$ cat src/rtl/spi_master_mode3.sv
// SPI master, mode 3 (CPOL=1, CPHA=1), MSB first, running bursts of full-duplex words.
// Handshake: start/busy/done for the burst, tx_ack per loaded word, rx_valid per received word.
module spi_master_mode3 #(
    parameter int DATA_WIDTH = 8,
    parameter int CLK_DIV    = 2,
    parameter int BURST_W    = 8
) (
    input  logic                  mainclk,
    input  logic                  rstb,
    input  logic                  start,
    input  logic                  abort,
    input  logic [BURST_W-1:0]    burst_len,
    input  logic [DATA_WIDTH-1:0] tx_data,
    output logic                  tx_ack,
    output logic [DATA_WIDTH-1:0] rx_data,
    output logic                  rx_valid,
    output logic                  busy,
    output logic                  done,
    output logic                  sck,
    output logic                  ss_n,
    output logic                  mosi,
    input  logic                  miso
);

    localparam int DIV_W = (CLK_DIV > 1) ? $clog2(CLK_DIV) : 1;
    localparam int BIT_W = (DATA_WIDTH > 1) ? $clog2(DATA_WIDTH) : 1;
    localparam logic [DIV_W-1:0] DIV_LAST = DIV_W'(CLK_DIV - 1);
    localparam logic [BIT_W-1:0] BIT_LAST = BIT_W'(DATA_WIDTH - 1);
    localparam logic [BURST_W-1:0] ONE_WORD = BURST_W'(1);

    typedef enum logic [2:0] {
        IDLE  = 3'd0,
        SETUP = 3'd1,
        LOW   = 3'd2,
        HIGH  = 3'd3,
        HOLD  = 3'd4
    } state_t;

    state_t                state_reg, state_next;
    logic [DIV_W-1:0]      div_reg, div_next;
    logic [BIT_W-1:0]      bit_reg, bit_next;
    logic [BURST_W-1:0]    word_reg, word_next;
    logic [DATA_WIDTH-1:0] tx_shift_reg, tx_shift_next;
    logic [DATA_WIDTH-1:0] rx_shift_reg, rx_shift_next;
    logic [DATA_WIDTH-1:0] rx_data_reg, rx_data_next;
    logic                  rx_valid_reg, rx_valid_next;
    logic                  tx_ack_reg, tx_ack_next;
    logic                  busy_reg, busy_next;
    logic                  done_reg, done_next;
    logic                  sck_reg, sck_next;
    logic                  ss_n_reg, ss_n_next;
    logic                  mosi_reg, mosi_next;

    logic                  div_last;
    logic                  sample_edge;
    logic [DATA_WIDTH-1:0] rx_sample;

    assign div_last    = (div_reg == DIV_LAST);
    // The LOW->HIGH edge both raises sck and captures miso.
    assign sample_edge = (state_reg == LOW) && div_last;
    assign rx_sample   = {rx_shift_reg[DATA_WIDTH-2:0], miso};

    always_comb begin
        state_next    = state_reg;
        div_next      = div_reg;
        bit_next      = bit_reg;
        word_next     = word_reg;
        tx_shift_next = tx_shift_reg;
        rx_shift_next = rx_shift_reg;
        rx_data_next  = rx_data_reg;
        rx_valid_next = 1'b0;
        tx_ack_next   = 1'b0;
        busy_next     = busy_reg;
        done_next     = 1'b0;
        sck_next      = sck_reg;
        ss_n_next     = ss_n_reg;
        mosi_next     = mosi_reg;

        if (sample_edge) begin
            rx_shift_next = rx_sample;
            if (bit_reg == BIT_LAST) begin
                rx_data_next  = rx_sample;
                rx_valid_next = 1'b1;
            end
        end

        case (state_reg)
            IDLE: begin
                if (start && (burst_len != '0)) begin
                    state_next    = SETUP;
                    div_next      = '0;
                    bit_next      = '0;
                    word_next     = burst_len;
                    tx_shift_next = tx_data;
                    mosi_next     = tx_data[DATA_WIDTH-1];
                    tx_ack_next   = 1'b1;
                    busy_next     = 1'b1;
                    ss_n_next     = 1'b0;
                    sck_next      = 1'b1;
                end
            end
            SETUP: begin
                if (div_last) begin
                    state_next = LOW;
                    div_next   = '0;
                    sck_next   = 1'b0;
                end else begin
                    div_next = div_reg + 1'b1;
                end
            end
            LOW: begin
                if (div_last) begin
                    state_next = HIGH;
                    div_next   = '0;
                    sck_next   = 1'b1;
                end else begin
                    div_next = div_reg + 1'b1;
                end
            end
            HIGH: begin
                if (div_last) begin
                    div_next = '0;
                    if (bit_reg != BIT_LAST) begin
                        // Falling edge inside a word: present the next bit.
                        state_next    = LOW;
                        sck_next      = 1'b0;
                        bit_next      = bit_reg + 1'b1;
                        tx_shift_next = {tx_shift_reg[DATA_WIDTH-2:0], 1'b0};
                        mosi_next     = tx_shift_reg[DATA_WIDTH-2];
                    end else begin
                        bit_next  = '0;
                        word_next = word_reg - 1'b1;
                        if (word_reg != ONE_WORD) begin
                            // Back-to-back word: load and go straight to LOW.
                            state_next    = LOW;
                            sck_next      = 1'b0;
                            tx_shift_next = tx_data;
                            mosi_next     = tx_data[DATA_WIDTH-1];
                            tx_ack_next   = 1'b1;
                        end else begin
                            state_next = HOLD;
                        end
                    end
                end else begin
                    div_next = div_reg + 1'b1;
                end
            end
            HOLD: begin
                if (div_last) begin
                    state_next = IDLE;
                    div_next   = '0;
                    ss_n_next  = 1'b1;
                    busy_next  = 1'b0;
                    done_next  = 1'b1;
                    mosi_next  = 1'b1;
                end else begin
                    div_next = div_reg + 1'b1;
                end
            end
            default: begin
                state_next = IDLE;
                ss_n_next  = 1'b1;
                sck_next   = 1'b1;
                mosi_next  = 1'b1;
                busy_next  = 1'b0;
            end
        endcase

        // Abort overrides everything except a word completing on this very edge.
        if (abort && (state_reg != IDLE)) begin
            state_next  = IDLE;
            div_next    = '0;
            bit_next    = '0;
            word_next   = '0;
            tx_ack_next = 1'b0;
            sck_next    = 1'b1;
            ss_n_next   = 1'b1;
            mosi_next   = 1'b1;
            busy_next   = 1'b0;
            done_next   = 1'b1;
        end
    end

    always_ff @(posedge mainclk or negedge rstb) begin
        if (!rstb) begin
            state_reg    <= IDLE;
            div_reg      <= '0;
            bit_reg      <= '0;
            word_reg     <= '0;
            tx_shift_reg <= '0;
            rx_shift_reg <= '0;
            rx_data_reg  <= '0;
            rx_valid_reg <= 1'b0;
            tx_ack_reg   <= 1'b0;
            busy_reg     <= 1'b0;
            done_reg     <= 1'b0;
            sck_reg      <= 1'b1;
            ss_n_reg     <= 1'b1;
            mosi_reg     <= 1'b1;
        end else begin
            state_reg    <= state_next;
            div_reg      <= div_next;
            bit_reg      <= bit_next;
            word_reg     <= word_next;
            tx_shift_reg <= tx_shift_next;
            rx_shift_reg <= rx_shift_next;
            rx_data_reg  <= rx_data_next;
            rx_valid_reg <= rx_valid_next;
            tx_ack_reg   <= tx_ack_next;
            busy_reg     <= busy_next;
            done_reg     <= done_next;
            sck_reg      <= sck_next;
            ss_n_reg     <= ss_n_next;
            mosi_reg     <= mosi_next;
        end
    end

    assign tx_ack   = tx_ack_reg;
    assign rx_data  = rx_data_reg;
    assign rx_valid = rx_valid_reg;
    assign busy     = busy_reg;
    assign done     = done_reg;
    assign sck      = sck_reg;
    assign ss_n     = ss_n_reg;
    assign mosi     = mosi_reg;

endmodule

$ cat config.mk
export PLATFORM = ihp-sg13g2
export DESIGN_NAME = spi_master_mode3
export DESIGN_NICKNAME = d
export VERILOG_FILES = /design/src/rtl/spi_master_mode3.sv
export SDC_FILE = /design/constraint.sdc
export NUM_CORES = 1
export LEC_CHECK = 0
export BUFFER_PORTS_ARGS = -buffer_cell sg13g2_buf_2
export CORE_MARGIN = 20
export CORE_UTILIZATION = 50
export CTS_BUF_LIST = sg13g2_buf_8
export CTS_CLUSTER_DIAMETER = 80
export DETAILED_ROUTE_END_ITERATION = 10
export PLACE_DENSITY = 0.73
export SYNTH_ARGS = -nofsm -noshare
export SYNTH_HDL_FRONTEND = slang
export SYNTH_SLANG_ARGS = --single-unit
$ cat constraint.sdc
create_clock -name mainclk -period 2.11 [get_ports mainclk]
set_input_delay 0 -clock mainclk [delete_from_list [all_inputs] [get_ports mainclk]]
set_output_delay 0 -clock mainclk [all_outputs]
set_load 0.005 [all_outputs]
Yosys cells after proc, flatten, opt, wreduce, memory -nomap -nowiden
Index checks and enable logic that the tools add are counted.

Memory bits (writable): 0. Register bits after elaboration: 44. Memory bits (read-only): 0. Memories: 0. Latch bits: 0.

$lt $le $gt $ge: 0. Reductions and logical operators: 21. Div/mod/pow operators: 0. Multiplexer cells: 57. Equality and inequality tests: 20. $mul: 0. Add/subtract/negate cells: 3. Shift-type cells: 0. Bitwise gates (word level): 0.

Operators with widths (count): 2-to-1 mux 3 bit (12); 2-to-1 mux 8 bit (4); 2-to-1 mux 7 bit (4); 2-to-1 mux 1 bit (27); != test 3 bit, second input constant (7); one-hot mux 8 bit (2 select lines) (1); one-hot mux 3 bit (5 select lines) (1); one-hot mux 7 bit (2 select lines) (1); AND reduction 5 bit (2); nonzero test 3 bit (3); != test 8 x 1 -> 1 bit, second input constant (1); AND reduction 4 bit (2); nonzero test 8 bit (1); subtractor 8 x 1 -> 8 bit, second input constant (1); == test 3 x 2 -> 1 bit, second input constant (2); == test 3 bit, second input constant (2); != test 2 bit, second input constant (3); one-hot mux 1 bit (3 select lines) (2); one-hot mux 3 bit (2 select lines) (1); AND reduction 3 bit (2); AND reduction 6 bit (1); one-hot mux 1 bit (5 select lines) (1); != test 2 x 1 -> 1 bit, second input constant (2); != test 4 bit, second input constant (1); other kinds (13) (17).

Depth between registers and ports, before layout
Gate-level depths: netlist (run 1).

Word-level depth: 6. Depth in mapped cells: 7. Depth with buffers taken out: 5.

Worst setup path before layout (run 1)
Ideal clock, no wire load.

Kind: flip-flop to flip-flop. Start: register state_reg[1]. End: register rx_data_reg[1], in the netlist rx_data[1]. Arrival: 1.047 ns. Setup slack: 0.941 ns. Cell stages (with the launch flop): 6. Clock period less this slack: 1.169 ns. Path through: dfrbpq_1 > nand2b_1 > nor3_2 > nor2b_1 > buf_2 > mux2_1.

Cells in the longest elaborated chain, start to end: 3.

Ends and longest elaborated chain: from (decl) (RTL line 39) `state_t state_reg, state_next;`; from (signal assigned) (RTL line 201) `state_reg <= state_next;`; == test 3 x 2 -> 1 bit (RTL line 60) `assign sample_edge = (state_reg == LOW) && div_last;`; logical AND 1 bit (RTL line 60); AND reduction 2 bit (no source line); to (signal assigned) (RTL line 207) `rx_data_reg <= rx_data_next;`; to (decl) (RTL line 45) `logic [DATA_WIDTH-1:0] rx_data_reg, rx_data_next;`.

No other way between the ends. A chain may end at the register's enable or synchronous reset.

Worst setup path in the final report (run 1)
Start: register state_reg[2]. End: register tx_shift_reg[3].

Cells in the longest elaborated chain, start to end: 3.

Ends and longest elaborated chain: == test 3 x 2 -> 1 bit or logical NOT 3 bit (tied branches) (RTL line 87) `case (state_reg)`; != test 3 bit (no source line) (tied with other cells); AND reduction 4 bit (no source line); to (signal assigned) (RTL line 205) `tx_shift_reg <= tx_shift_next;`; to (decl) (RTL line 43) `logic [DATA_WIDTH-1:0] tx_shift_reg, tx_shift_next;`.

Parallel ways exist; a longest one is shown, timed or not.

==> results of run 1 <==
## layout by cell type, fill, tap and decap left out
cell type  count
a21o_1         4
a21oi_1       14
a21oi_2        1
a221oi_1       4
a22oi_1        1
and2_1         4
and3_1         1
buf_1         15
buf_2         36
buf_8          9
dfrbpq_1      44
inv_1         22
mux2_1        35
nand2_1        8
nand2b_1       9
nand3_1        2
nand3b_1       2
nand4_1       12
nor2_1        18
nor2b_1        2
nor3_1        16
nor3_2         1
nor4_1         5
nor4_2         1
o21ai_1       20
or2_1          4
or2_2          1
or3_1          1
or4_1          1
xnor2_1        1
xor2_1         1
## power groups by stage
stage / clock (uW) / combinational, uW / sequential, uW
floorplan: 0 / 753 / 1630
global placement: 0 / 944 / 1660
detailed placement: 0 / 949 / 1680
CTS: 536 / 955 / 1660
global route: 567 / 1060 / 1690
finish: 527 / 965 / 1660
## final timing paths
path / startpoint / end / slack, ns / cells after the start
setup / recovery: state_reg[2] / tx_shift_reg[3] / 0.55 / 5
hold / removal: miso / rx_data[0] / 0.03 / 2
setup reg to reg: state_reg[2] / tx_shift_reg[3] / 0.55 / 5
hold reg to reg: bit_reg[2] / bit_reg[2] / 0.31 / 2
max in group asynchronous: rstb / ss_n / 1.42 / 4
min in group asynchronous: rstb / word_reg[3] / 0.06 / 1
## layout make-up
class / count / area share, %
timing repair buffer: 51 / 8.97
multi-input combinational: 169 / 39.8
sequential: 44 / 44.4
clock buffer: 9 / 4.37
inverter: 18 / 2.02
clock inverter: 4 / 0.449
## cell families after synthesis
kind of cell           share of synthesized area (%)
AND/OR/NAND/NOR                                 19.3
multiplexers                                    14.9
XOR/XNOR                                       0.679
flip-flops                                      50.4
buffers and inverters                           4.41
AO/OA/AOI/OAI                                   10.4
## metrics by stage
step	setup slack, ns	utilization, %	total power [uW]
3_5_place_dp	0.536	57.7	2630
3_3_place_gp	0.572	57.7	2610
4_1_cts	0.534	60.6	3160
5_1_grt	0.419	60.6	3320
6_report	0.553	60.6	3150
2_1_floorplan	0.941	-	2380
## cells in the mapped netlist
cell type  number  share of area, %
dfrbpq_1       44                50
mux2_1         35                15
o21ai_1        20               4.2
inv_1          18               2.3
nor2_1         18               3.1
nor3_1         16               3.4
a21oi_1        14               3.0
nand4_1        12               3.1
nand2b_1        9               1.9
nand2_1         8               1.4
buf_1           6               1.0
nor4_1          5               1.3
a21o_1          4               1.2
a221oi_1        4               1.4
and2_1          4              0.85
or2_1           4              0.85
nand3_1         2              0.42
nand3b_1        2              0.59
nor2b_1         2              0.42
a21oi_2         1              0.34
a22oi_1         1              0.25
and3_1          1              0.30
buf_2           1              0.21
buf_4           1              0.34
buf_8           1              0.55
nor3_2          1              0.38
nor4_2          1              0.51
or2_2           1              0.25
or3_1           1              0.30
or4_1           1              0.34
xnor2_1         1              0.34
xor2_1          1              0.34
## metal layers
layer / track usage, % / wire length [microns] / up-vias
Metal2: 15.1 / 3720 / 865
Metal4: 0 / 332 / 0
Metal5: 0 / 0 / -
Metal1: - / - / 1001
Metal3: 10.4 / 3650 / 64
==> results_dict.tcl, run 1 <==
set metrics [dict create \
    status "complete, no violations" \
    num-nets-final 314 \
    grt_pass1_vias 1951 \
    syn_to_final_growth_pct 13.5 \
    antenna_cells 0 \
    cts_resized 0 \
    setup_tns_ns 0 \
    numPlacedInstances 282 \
    place_area_sq_um 4620 \
    path_max_fanout 8 \
    path_common_cell "mux2_1" \
    viasPerCell 6.54 \
    synth_area_sq_um 4270 \
    drv_slew 0 \
    die_h_microns 132 \
    switching_power_uw 856 \
    grt_max_degree 9 \
    die_w_microns 132 \
    slowest_delay_ns 0.46 \
    final_area_sq_um 4850 \
    clk_pin_slew_worst_paths_ns 0.03 \
    drt_iter0_markers 107 \
    crit_slowest_cell "nor2b_1" \
    ios 36 \
    cts_tree "done" \
    drv_fanout 0 \
    seqCellArea_sq_um 2160 \
    fmax_ghz 0.642 \
    detail-route-antenna-nets 0 \
    cp.required_ns 2.16 \
    period_share_pct 73.8 \
    combPwrFrac_pct 30.6 \
    ys_warn_count 1 \
    cp-end-kind "register" \
    cts_setup_buffers 0 \
    cp.buffers_inverters 1 \
    min_period_ns 1.56 \
    port_buffers 35 \
    dp_hpwl_microns 6050 \
    wl_microns 7710 \
    n_fill_cell 422 \
    drc 0 \
    vias 1930 \
    slew_headroom_pct 80.7 \
    track_usage_pct 6.25 \
    place_congestion 0.494 \
    hp-class "in -> reg" \
    htreeDepth 3 \
    setup.worst_path.class "reg -> reg" \
    arrival_ns 1.61 \
    clock_sinks 44 \
    dieArea_sq_um 17500 \
    rsz0062_at_grt "no" \
    rows 23 \
    fin_cells 295 \
    synth.distinct_cells 32 \
    grt_overflow 0 \
    hold_viol 0 \
    power.share.switching_pct 27.1 \
    start_util_pct 53.4 \
    wire_per_inst_microns 26.1 \
    taps 0 \
    multi_input_area_sq_um 1930 \
    synth_fp_nets 261 \
    path_cells "buf_1 -> nand3b_1 -> nor2b_1 -> mux2_1 -> mux2_1" \
    cap_violations 0 \
    synth_seq_cells 44 \
    root_buffer "buf_8" \
    p_int_uw 2300 \
    clk_latency_ns 0.17 \
    power_leakage_uw 0.224 \
    clk_path_buf_depth 2 \
    irDropWorstVdd_mv 4.14 \
    setup_viol 0 \
    worst_slew_pin_slew_ns 0.483 \
    grt_pass1_wl_microns 12200 \
    ys_seq_area_share_pct 50.4 \
    clock_skew_ns 0.00381 \
    firstDrtPassIters 4 \
    power.share.clock_pct 16.7 \
    hold_slack_ns 0.0261 \
    antenna_found_initial 0 \
    hold_buffers 0 \
    cpLargestDelayFamily "simple AND/OR/NAND/NOR gates" \
    core_area_sq_um 8010 \
    power_frac_seq_pct 52.7 \
    power_density_nw_per_um2 650 \
    postSynthAreaPerCell_sq_um 17.8 \
    drive_gt1_share_pct 16.6 \
    syn_inst 240 \
    start_kind "register" \
    cts_buffers 9 \
]
Note: power is estimated with default switching activity, not from simulation.
==> run 2: changes to the inputs <==
==> constraint.sdc (replaced) <==
create_clock -name mainclk -period 1.6 [get_ports mainclk]
set_input_delay 0 -clock mainclk [delete_from_list [all_inputs] [get_ports mainclk]]
set_output_delay 0 -clock mainclk [all_outputs]
set_load 0.005 [all_outputs]
==> run 2 against run 1 <==
Net effect: non-clock buffer count up 7; sequential power up 33%; clock power up 33%; critical path depth unchanged; combinational power up 36%; utilization up 0.84 points; critical path type unchanged; largest cell class unchanged; highest routed layer unchanged.
==> results_dict.tcl, run 2 (same netlist as run 1, synthesis figures left out) <==
set metrics [dict create \
    setup_slack_ns 0.185 \
    cpLargestDelayFamily "simple AND/OR/NAND/NOR gates" \
    path_cells "nand3_1 -> nor4_2 -> nand3b_1 -> a21oi_2 -> mux2_1" \
    cts_buffers 9 \
    port_buffers 35 \
    clk_latency_ns 0.17 \
    drc 0 \
    detail-route-antenna-nets 0 \
    path_max_fanout 7 \
    place_ws_ns 0.199 \
    clock_skew_ns 0.00271 \
    syn_to_final_growth_pct 15.1 \
    wire_per_inst_microns 25.9 \
    final_cell_mix "dfrbpq_1, buf_2, mux2_1" \
    ios 36 \
    antenna_cells 0 \
    core_area_sq_um 8010 \
    clk_path_buf_depth 2 \
    hp-class "in -> reg" \
    final_common_cell "dfrbpq_1" \
    power_leakage_uw 0.220 \
    grt_overflow 0 \
    period_share_pct 88.4 \
    start_util_pct 53.4 \
    wl_microns 7830 \
    grt_pass1_vias 2044 \
    power_density_nw_per_um2 856 \
    taps 0 \
    drt_iter0_markers 153 \
    metal4_length_microns 384 \
    setup_tns_ns 0 \
    antenna_found_initial 0 \
    grt_max_degree 9 \
    dieArea_sq_um 17500 \
    num-nets-final 321 \
    cts_resized 0 \
    root_buffer "buf_8" \
    cp-end-kind "register" \
    htreeDepth 3 \
    setup_viol 0 \
    rsz0062_at_grt "no" \
    cp.required_ns 1.65 \
    drv_slew 0 \
    dr.max_layer_used "Metal4" \
    die_w_microns 132 \
    track_usage_pct 6.44 \
    rows 23 \
    hold_buffers 0 \
    clk_pin_slew_worst_paths_ns 0.03 \
    clock_sinks 44 \
    cts_tree "done" \
    wl_metal3_microns 3690 \
    viasPerCell 6.53 \
    place_congestion 0.492 \
    fmax_ghz 0.707 \
    grt_pass1_wl_microns 12700 \
    cp.buffers_inverters 0 \
    cts_setup_buffers 0 \
    crit_slowest_cell "nor4_2" \
    setup.worst_path.class "reg -> reg" \
    slew_headroom_pct 83.0 \
    die_h_microns 132 \
    r2r_slack_ns 0.19 \
    start_kind "register" \
    drv_fanout 0 \
    metal2_length_microns 3750 \
    drive_gt1_share_pct 16.6 \
    hold_viol 0 \
    irDropWorstVdd_mv 3.52 \
    vias 1973 \
    slowest_delay_ns 0.31 \
    status "complete, no violations" \
    arrival_ns 1.47 \
    min_period_ns 1.41 \
    worst_slew_pin_slew_ns 0.425 \
    cap_violations 0 \
    firstDrtPassIters 4 \
    dp_hpwl_microns 6060 \
]
run 2: cell types whose count changed in the layout (fill, tap and decap cells not counted):
| cell | previous run | this run |
|---|---|---|
| buf_8 | 9 | 10 |
| buf_1 | 15 | 21 |
run 2: final cells by class:
type	count	area [sq um]
fillers	411	3090
flip-flops and latches	44	2160
multi-input cells	169	1930
repair buffers	58	503
clock buffers	9	212
inverters	18	98.0
clock inverters	4	21.8
run 2: worst reg2reg max path, stage by stage (launching register included):
cell and delay, ns:
dfrbpq_1 0.22, nand3_1 0.28, nor4_2 0.31, nand3b_1 0.14, a21oi_2 0.17, mux2_1 0.18
run 2: routing by layer:
layer   vias up  track usage (%)
Metal1     1023                -
Metal2      876             16.0
Metal3       74             10.3
Metal4        0            0.188
Metal5        -                0
run 2: path summary, 6_finish.rpt:
kind / depth (start not counted) / end / start
hold reg to reg: 2 / bit_reg[2] / bit_reg[2]
setup / recovery: 5 / tx_shift_reg[1] / bit_reg[0]
max in group asynchronous: 4 / tx_shift_reg[2] / rstb
setup reg to reg: 5 / tx_shift_reg[1] / bit_reg[0]
min in group asynchronous: 1 / word_reg[1] / rstb
hold / removal: 2 / rx_shift_reg[0] / miso
run 2: power breakdown:
group          internal, uW  switching, uW
Clock                   421            280
Combinational           624            684
Sequential             2020            180
Total                  3070           1140
run 2: metrics by stage:
stage	power, uW	utilization [%]	instance area, sq um	instances	hold WS, ns
after floorplan	3140	-	4270	240	0.0945
after CTS	4230	61.4	4920	302	0.0255
after global routing	4440	61.4	4920	302	0.0216
after global placement	3470	58.5	4690	289	0.201
final	4210	61.4	4920	302	0.0365
after detailed placement	3510	58.5	4690	289	0.209
==> run 3: changes to the inputs <==
--- a/config.mk
+++ b/config.mk
@@ -11,7 +11,9 @@
 export CTS_BUF_LIST = sg13g2_buf_8
 export CTS_CLUSTER_DIAMETER = 80
 export DETAILED_ROUTE_END_ITERATION = 10
+export MAX_ROUTING_LAYER = Metal4
 export PLACE_DENSITY = 0.73
+export REMOVE_ABC_BUFFERS = 1
 export SYNTH_ARGS = -nofsm -noshare
 export SYNTH_HDL_FRONTEND = slang
 export SYNTH_SLANG_ARGS = --single-unit
==> run 3 against run 2 <==
Net effect: first-iteration DRC count down 16%; power down 0.92%; worst hold slack worse by 0.0036 ns; sequential share of layout area up 0.11 points; largest cell class unchanged; critical endpoint is now word_reg[0]; worst setup slack better by 0.036 ns; global-route usage up 2.3 points.
==> results_dict.tcl, run 3 (same netlist as run 1, synthesis figures left out) <==
set metrics [dict create \
    cts_buffers 9 \
    cp-end-kind "register" \
    detail-route-antenna-nets 0 \
    n_fill_cell 429 \
    period_share_pct 86.2 \
    path_cells "buf_1 -> xor2_1 -> o21ai_1 -> buf_1 -> buf_1 -> nand4_1 -> o21ai_1" \
    syn_to_final_growth_pct 14.8 \
    fin_cells 302 \
    dr.max_layer_used "Metal4" \
    metal2_length_microns 3640 \
    grt_max_degree 9 \
    drive_gt1_share_pct 16.9 \
    final_common_cell "dfrbpq_1" \
    core_area_sq_um 8010 \
    setup_viol 0 \
    setup.worst_path.class "reg -> reg" \
    cp.required_ns 1.62 \
    antenna_cells 0 \
    ios 36 \
    dieArea_sq_um 17500 \
    root_buffer "buf_8" \
    drv_slew 0 \
    place_area_sq_um 4670 \
    drc 0 \
    rsz0062_at_grt "no" \
    wl_metal3_microns 3720 \
    clk_path_buf_depth 2 \
    numPlacedInstances 289 \
    hold_viol 0 \
    grt_overflow 0 \
    clock_sinks 44 \
    start_kind "register" \
    hp-class "in -> reg" \
    place_congestion 0.601 \
    firstDrtPassIters 4 \
    drv_fanout 0 \
    cts_setup_buffers 0 \
    cpLargestDelayFamily "buffers and inverters" \
    rows 23 \
    wire_per_inst_microns 25.5 \
    final_cell_mix "dfrbpq_1, buf_2, mux2_1" \
    die_h_microns 132 \
    start_util_pct 53.4 \
    cp.buffers_inverters 3 \
    arrival_ns 1.40 \
    dp_hpwl_microns 6070 \
    track_usage_pct 8.73 \
    cap_violations 0 \
    clk_pin_slew_worst_paths_ns 0.03 \
    worst_slew_pin_slew_ns 0.350 \
    setup_slack_ns 0.221 \
    power_density_nw_per_um2 850 \
    path_common_cell "buf_1" \
    status "complete, no violations" \
    antenna_found_initial 0 \
    crit_slowest_cell "dfrbpq_1" \
    setup_tns_ns 0 \
    taps 0 \
    slowest_delay_ns 0.24 \
    slew_headroom_pct 86.0 \
    vias 1967 \
    cts_tree "done" \
    num-nets-final 321 \
    cts_resized 0 \
    hold_slack_ns 0.0329 \
    die_w_microns 132 \
    irDropWorstVdd_mv 6.44 \
    fmax_ghz 0.725 \
    place_ws_ns 0.236 \
    grt_pass1_wl_microns 12400 \
    wl_microns 7690 \
    clk_latency_ns 0.17 \
    metal4_length_microns 327 \
    drt_iter0_markers 128 \
    htreeDepth 3 \
    viasPerCell 6.51 \
    min_period_ns 1.38 \
    hold_buffers 0 \
    grt_pass1_vias 2057 \
    final_area_sq_um 4910 \
    port_buffers 35 \
    clock_skew_ns 0.00276 \
    path_max_fanout 8 \
    power_leakage_uw 0.219 \
]
run 3: cell count changes in the layout (fill, tap and decap cells not counted):
cell,delta
buf_2,+2
buf_1,-1
buf_8,-1
run 3: layout make-up:
class / instances / area (sq um) / share of cell area [%]
sequential: 44 / 2160 / 43.9
timing repair buffer: 58 / 490 / 9.98
clock inverter: 4 / 21.8 / 0.444
multi-input combinational: 169 / 1930 / 39.3
clock buffer: 9 / 212 / 4.33
inverter: 18 / 98.0 / 2.00
run 3: through the flow:
step / util (%) / power [uW]
after detailed placement: 58.3 / 3490
final: 61.3 / 4170
after global placement: 58.3 / 3470
after floorplan: - / 3090
after CTS: 61.3 / 4200
after global routing: 61.3 / 4400
run 3: metal layers:
layer | vias to the layer above | track usage [%]
Metal1 | 1023 | -
Metal2 | 882 | 14.4
Metal3 | 62 | 10.9
Metal4 | 0 | 0.0807
Metal5 | - | -
run 3: worst reg2reg max path, stage by stage, from the launching register on:
cell and delay (ns):
dfrbpq_1 0.24, buf_1 0.19, xor2_1 0.10, o21ai_1 0.16, buf_1 0.14, buf_1 0.18
nand4_1 0.15, o21ai_1 0.08
run 3: worst paths after layout:
kind                            slack (ns)  depth (start not counted)    startpoint               to
worst min register to register        0.29                          2    bit_reg[2]       bit_reg[2]
worst min-delay path                  0.03                          2          miso       rx_data[0]
worst max-delay path                  0.22                          7  state_reg[0]      word_reg[0]
min in group asynchronous             0.04                          1          rstb      word_reg[0]
worst max register to register        0.22                          7  state_reg[0]      word_reg[0]
max in group asynchronous             1.04                          4          rstb  tx_shift_reg[1]
run 3: report_power, final:
part,switching (uW),internal [uW]
combinational,688,605
sequential,165,2020
clock,272,420
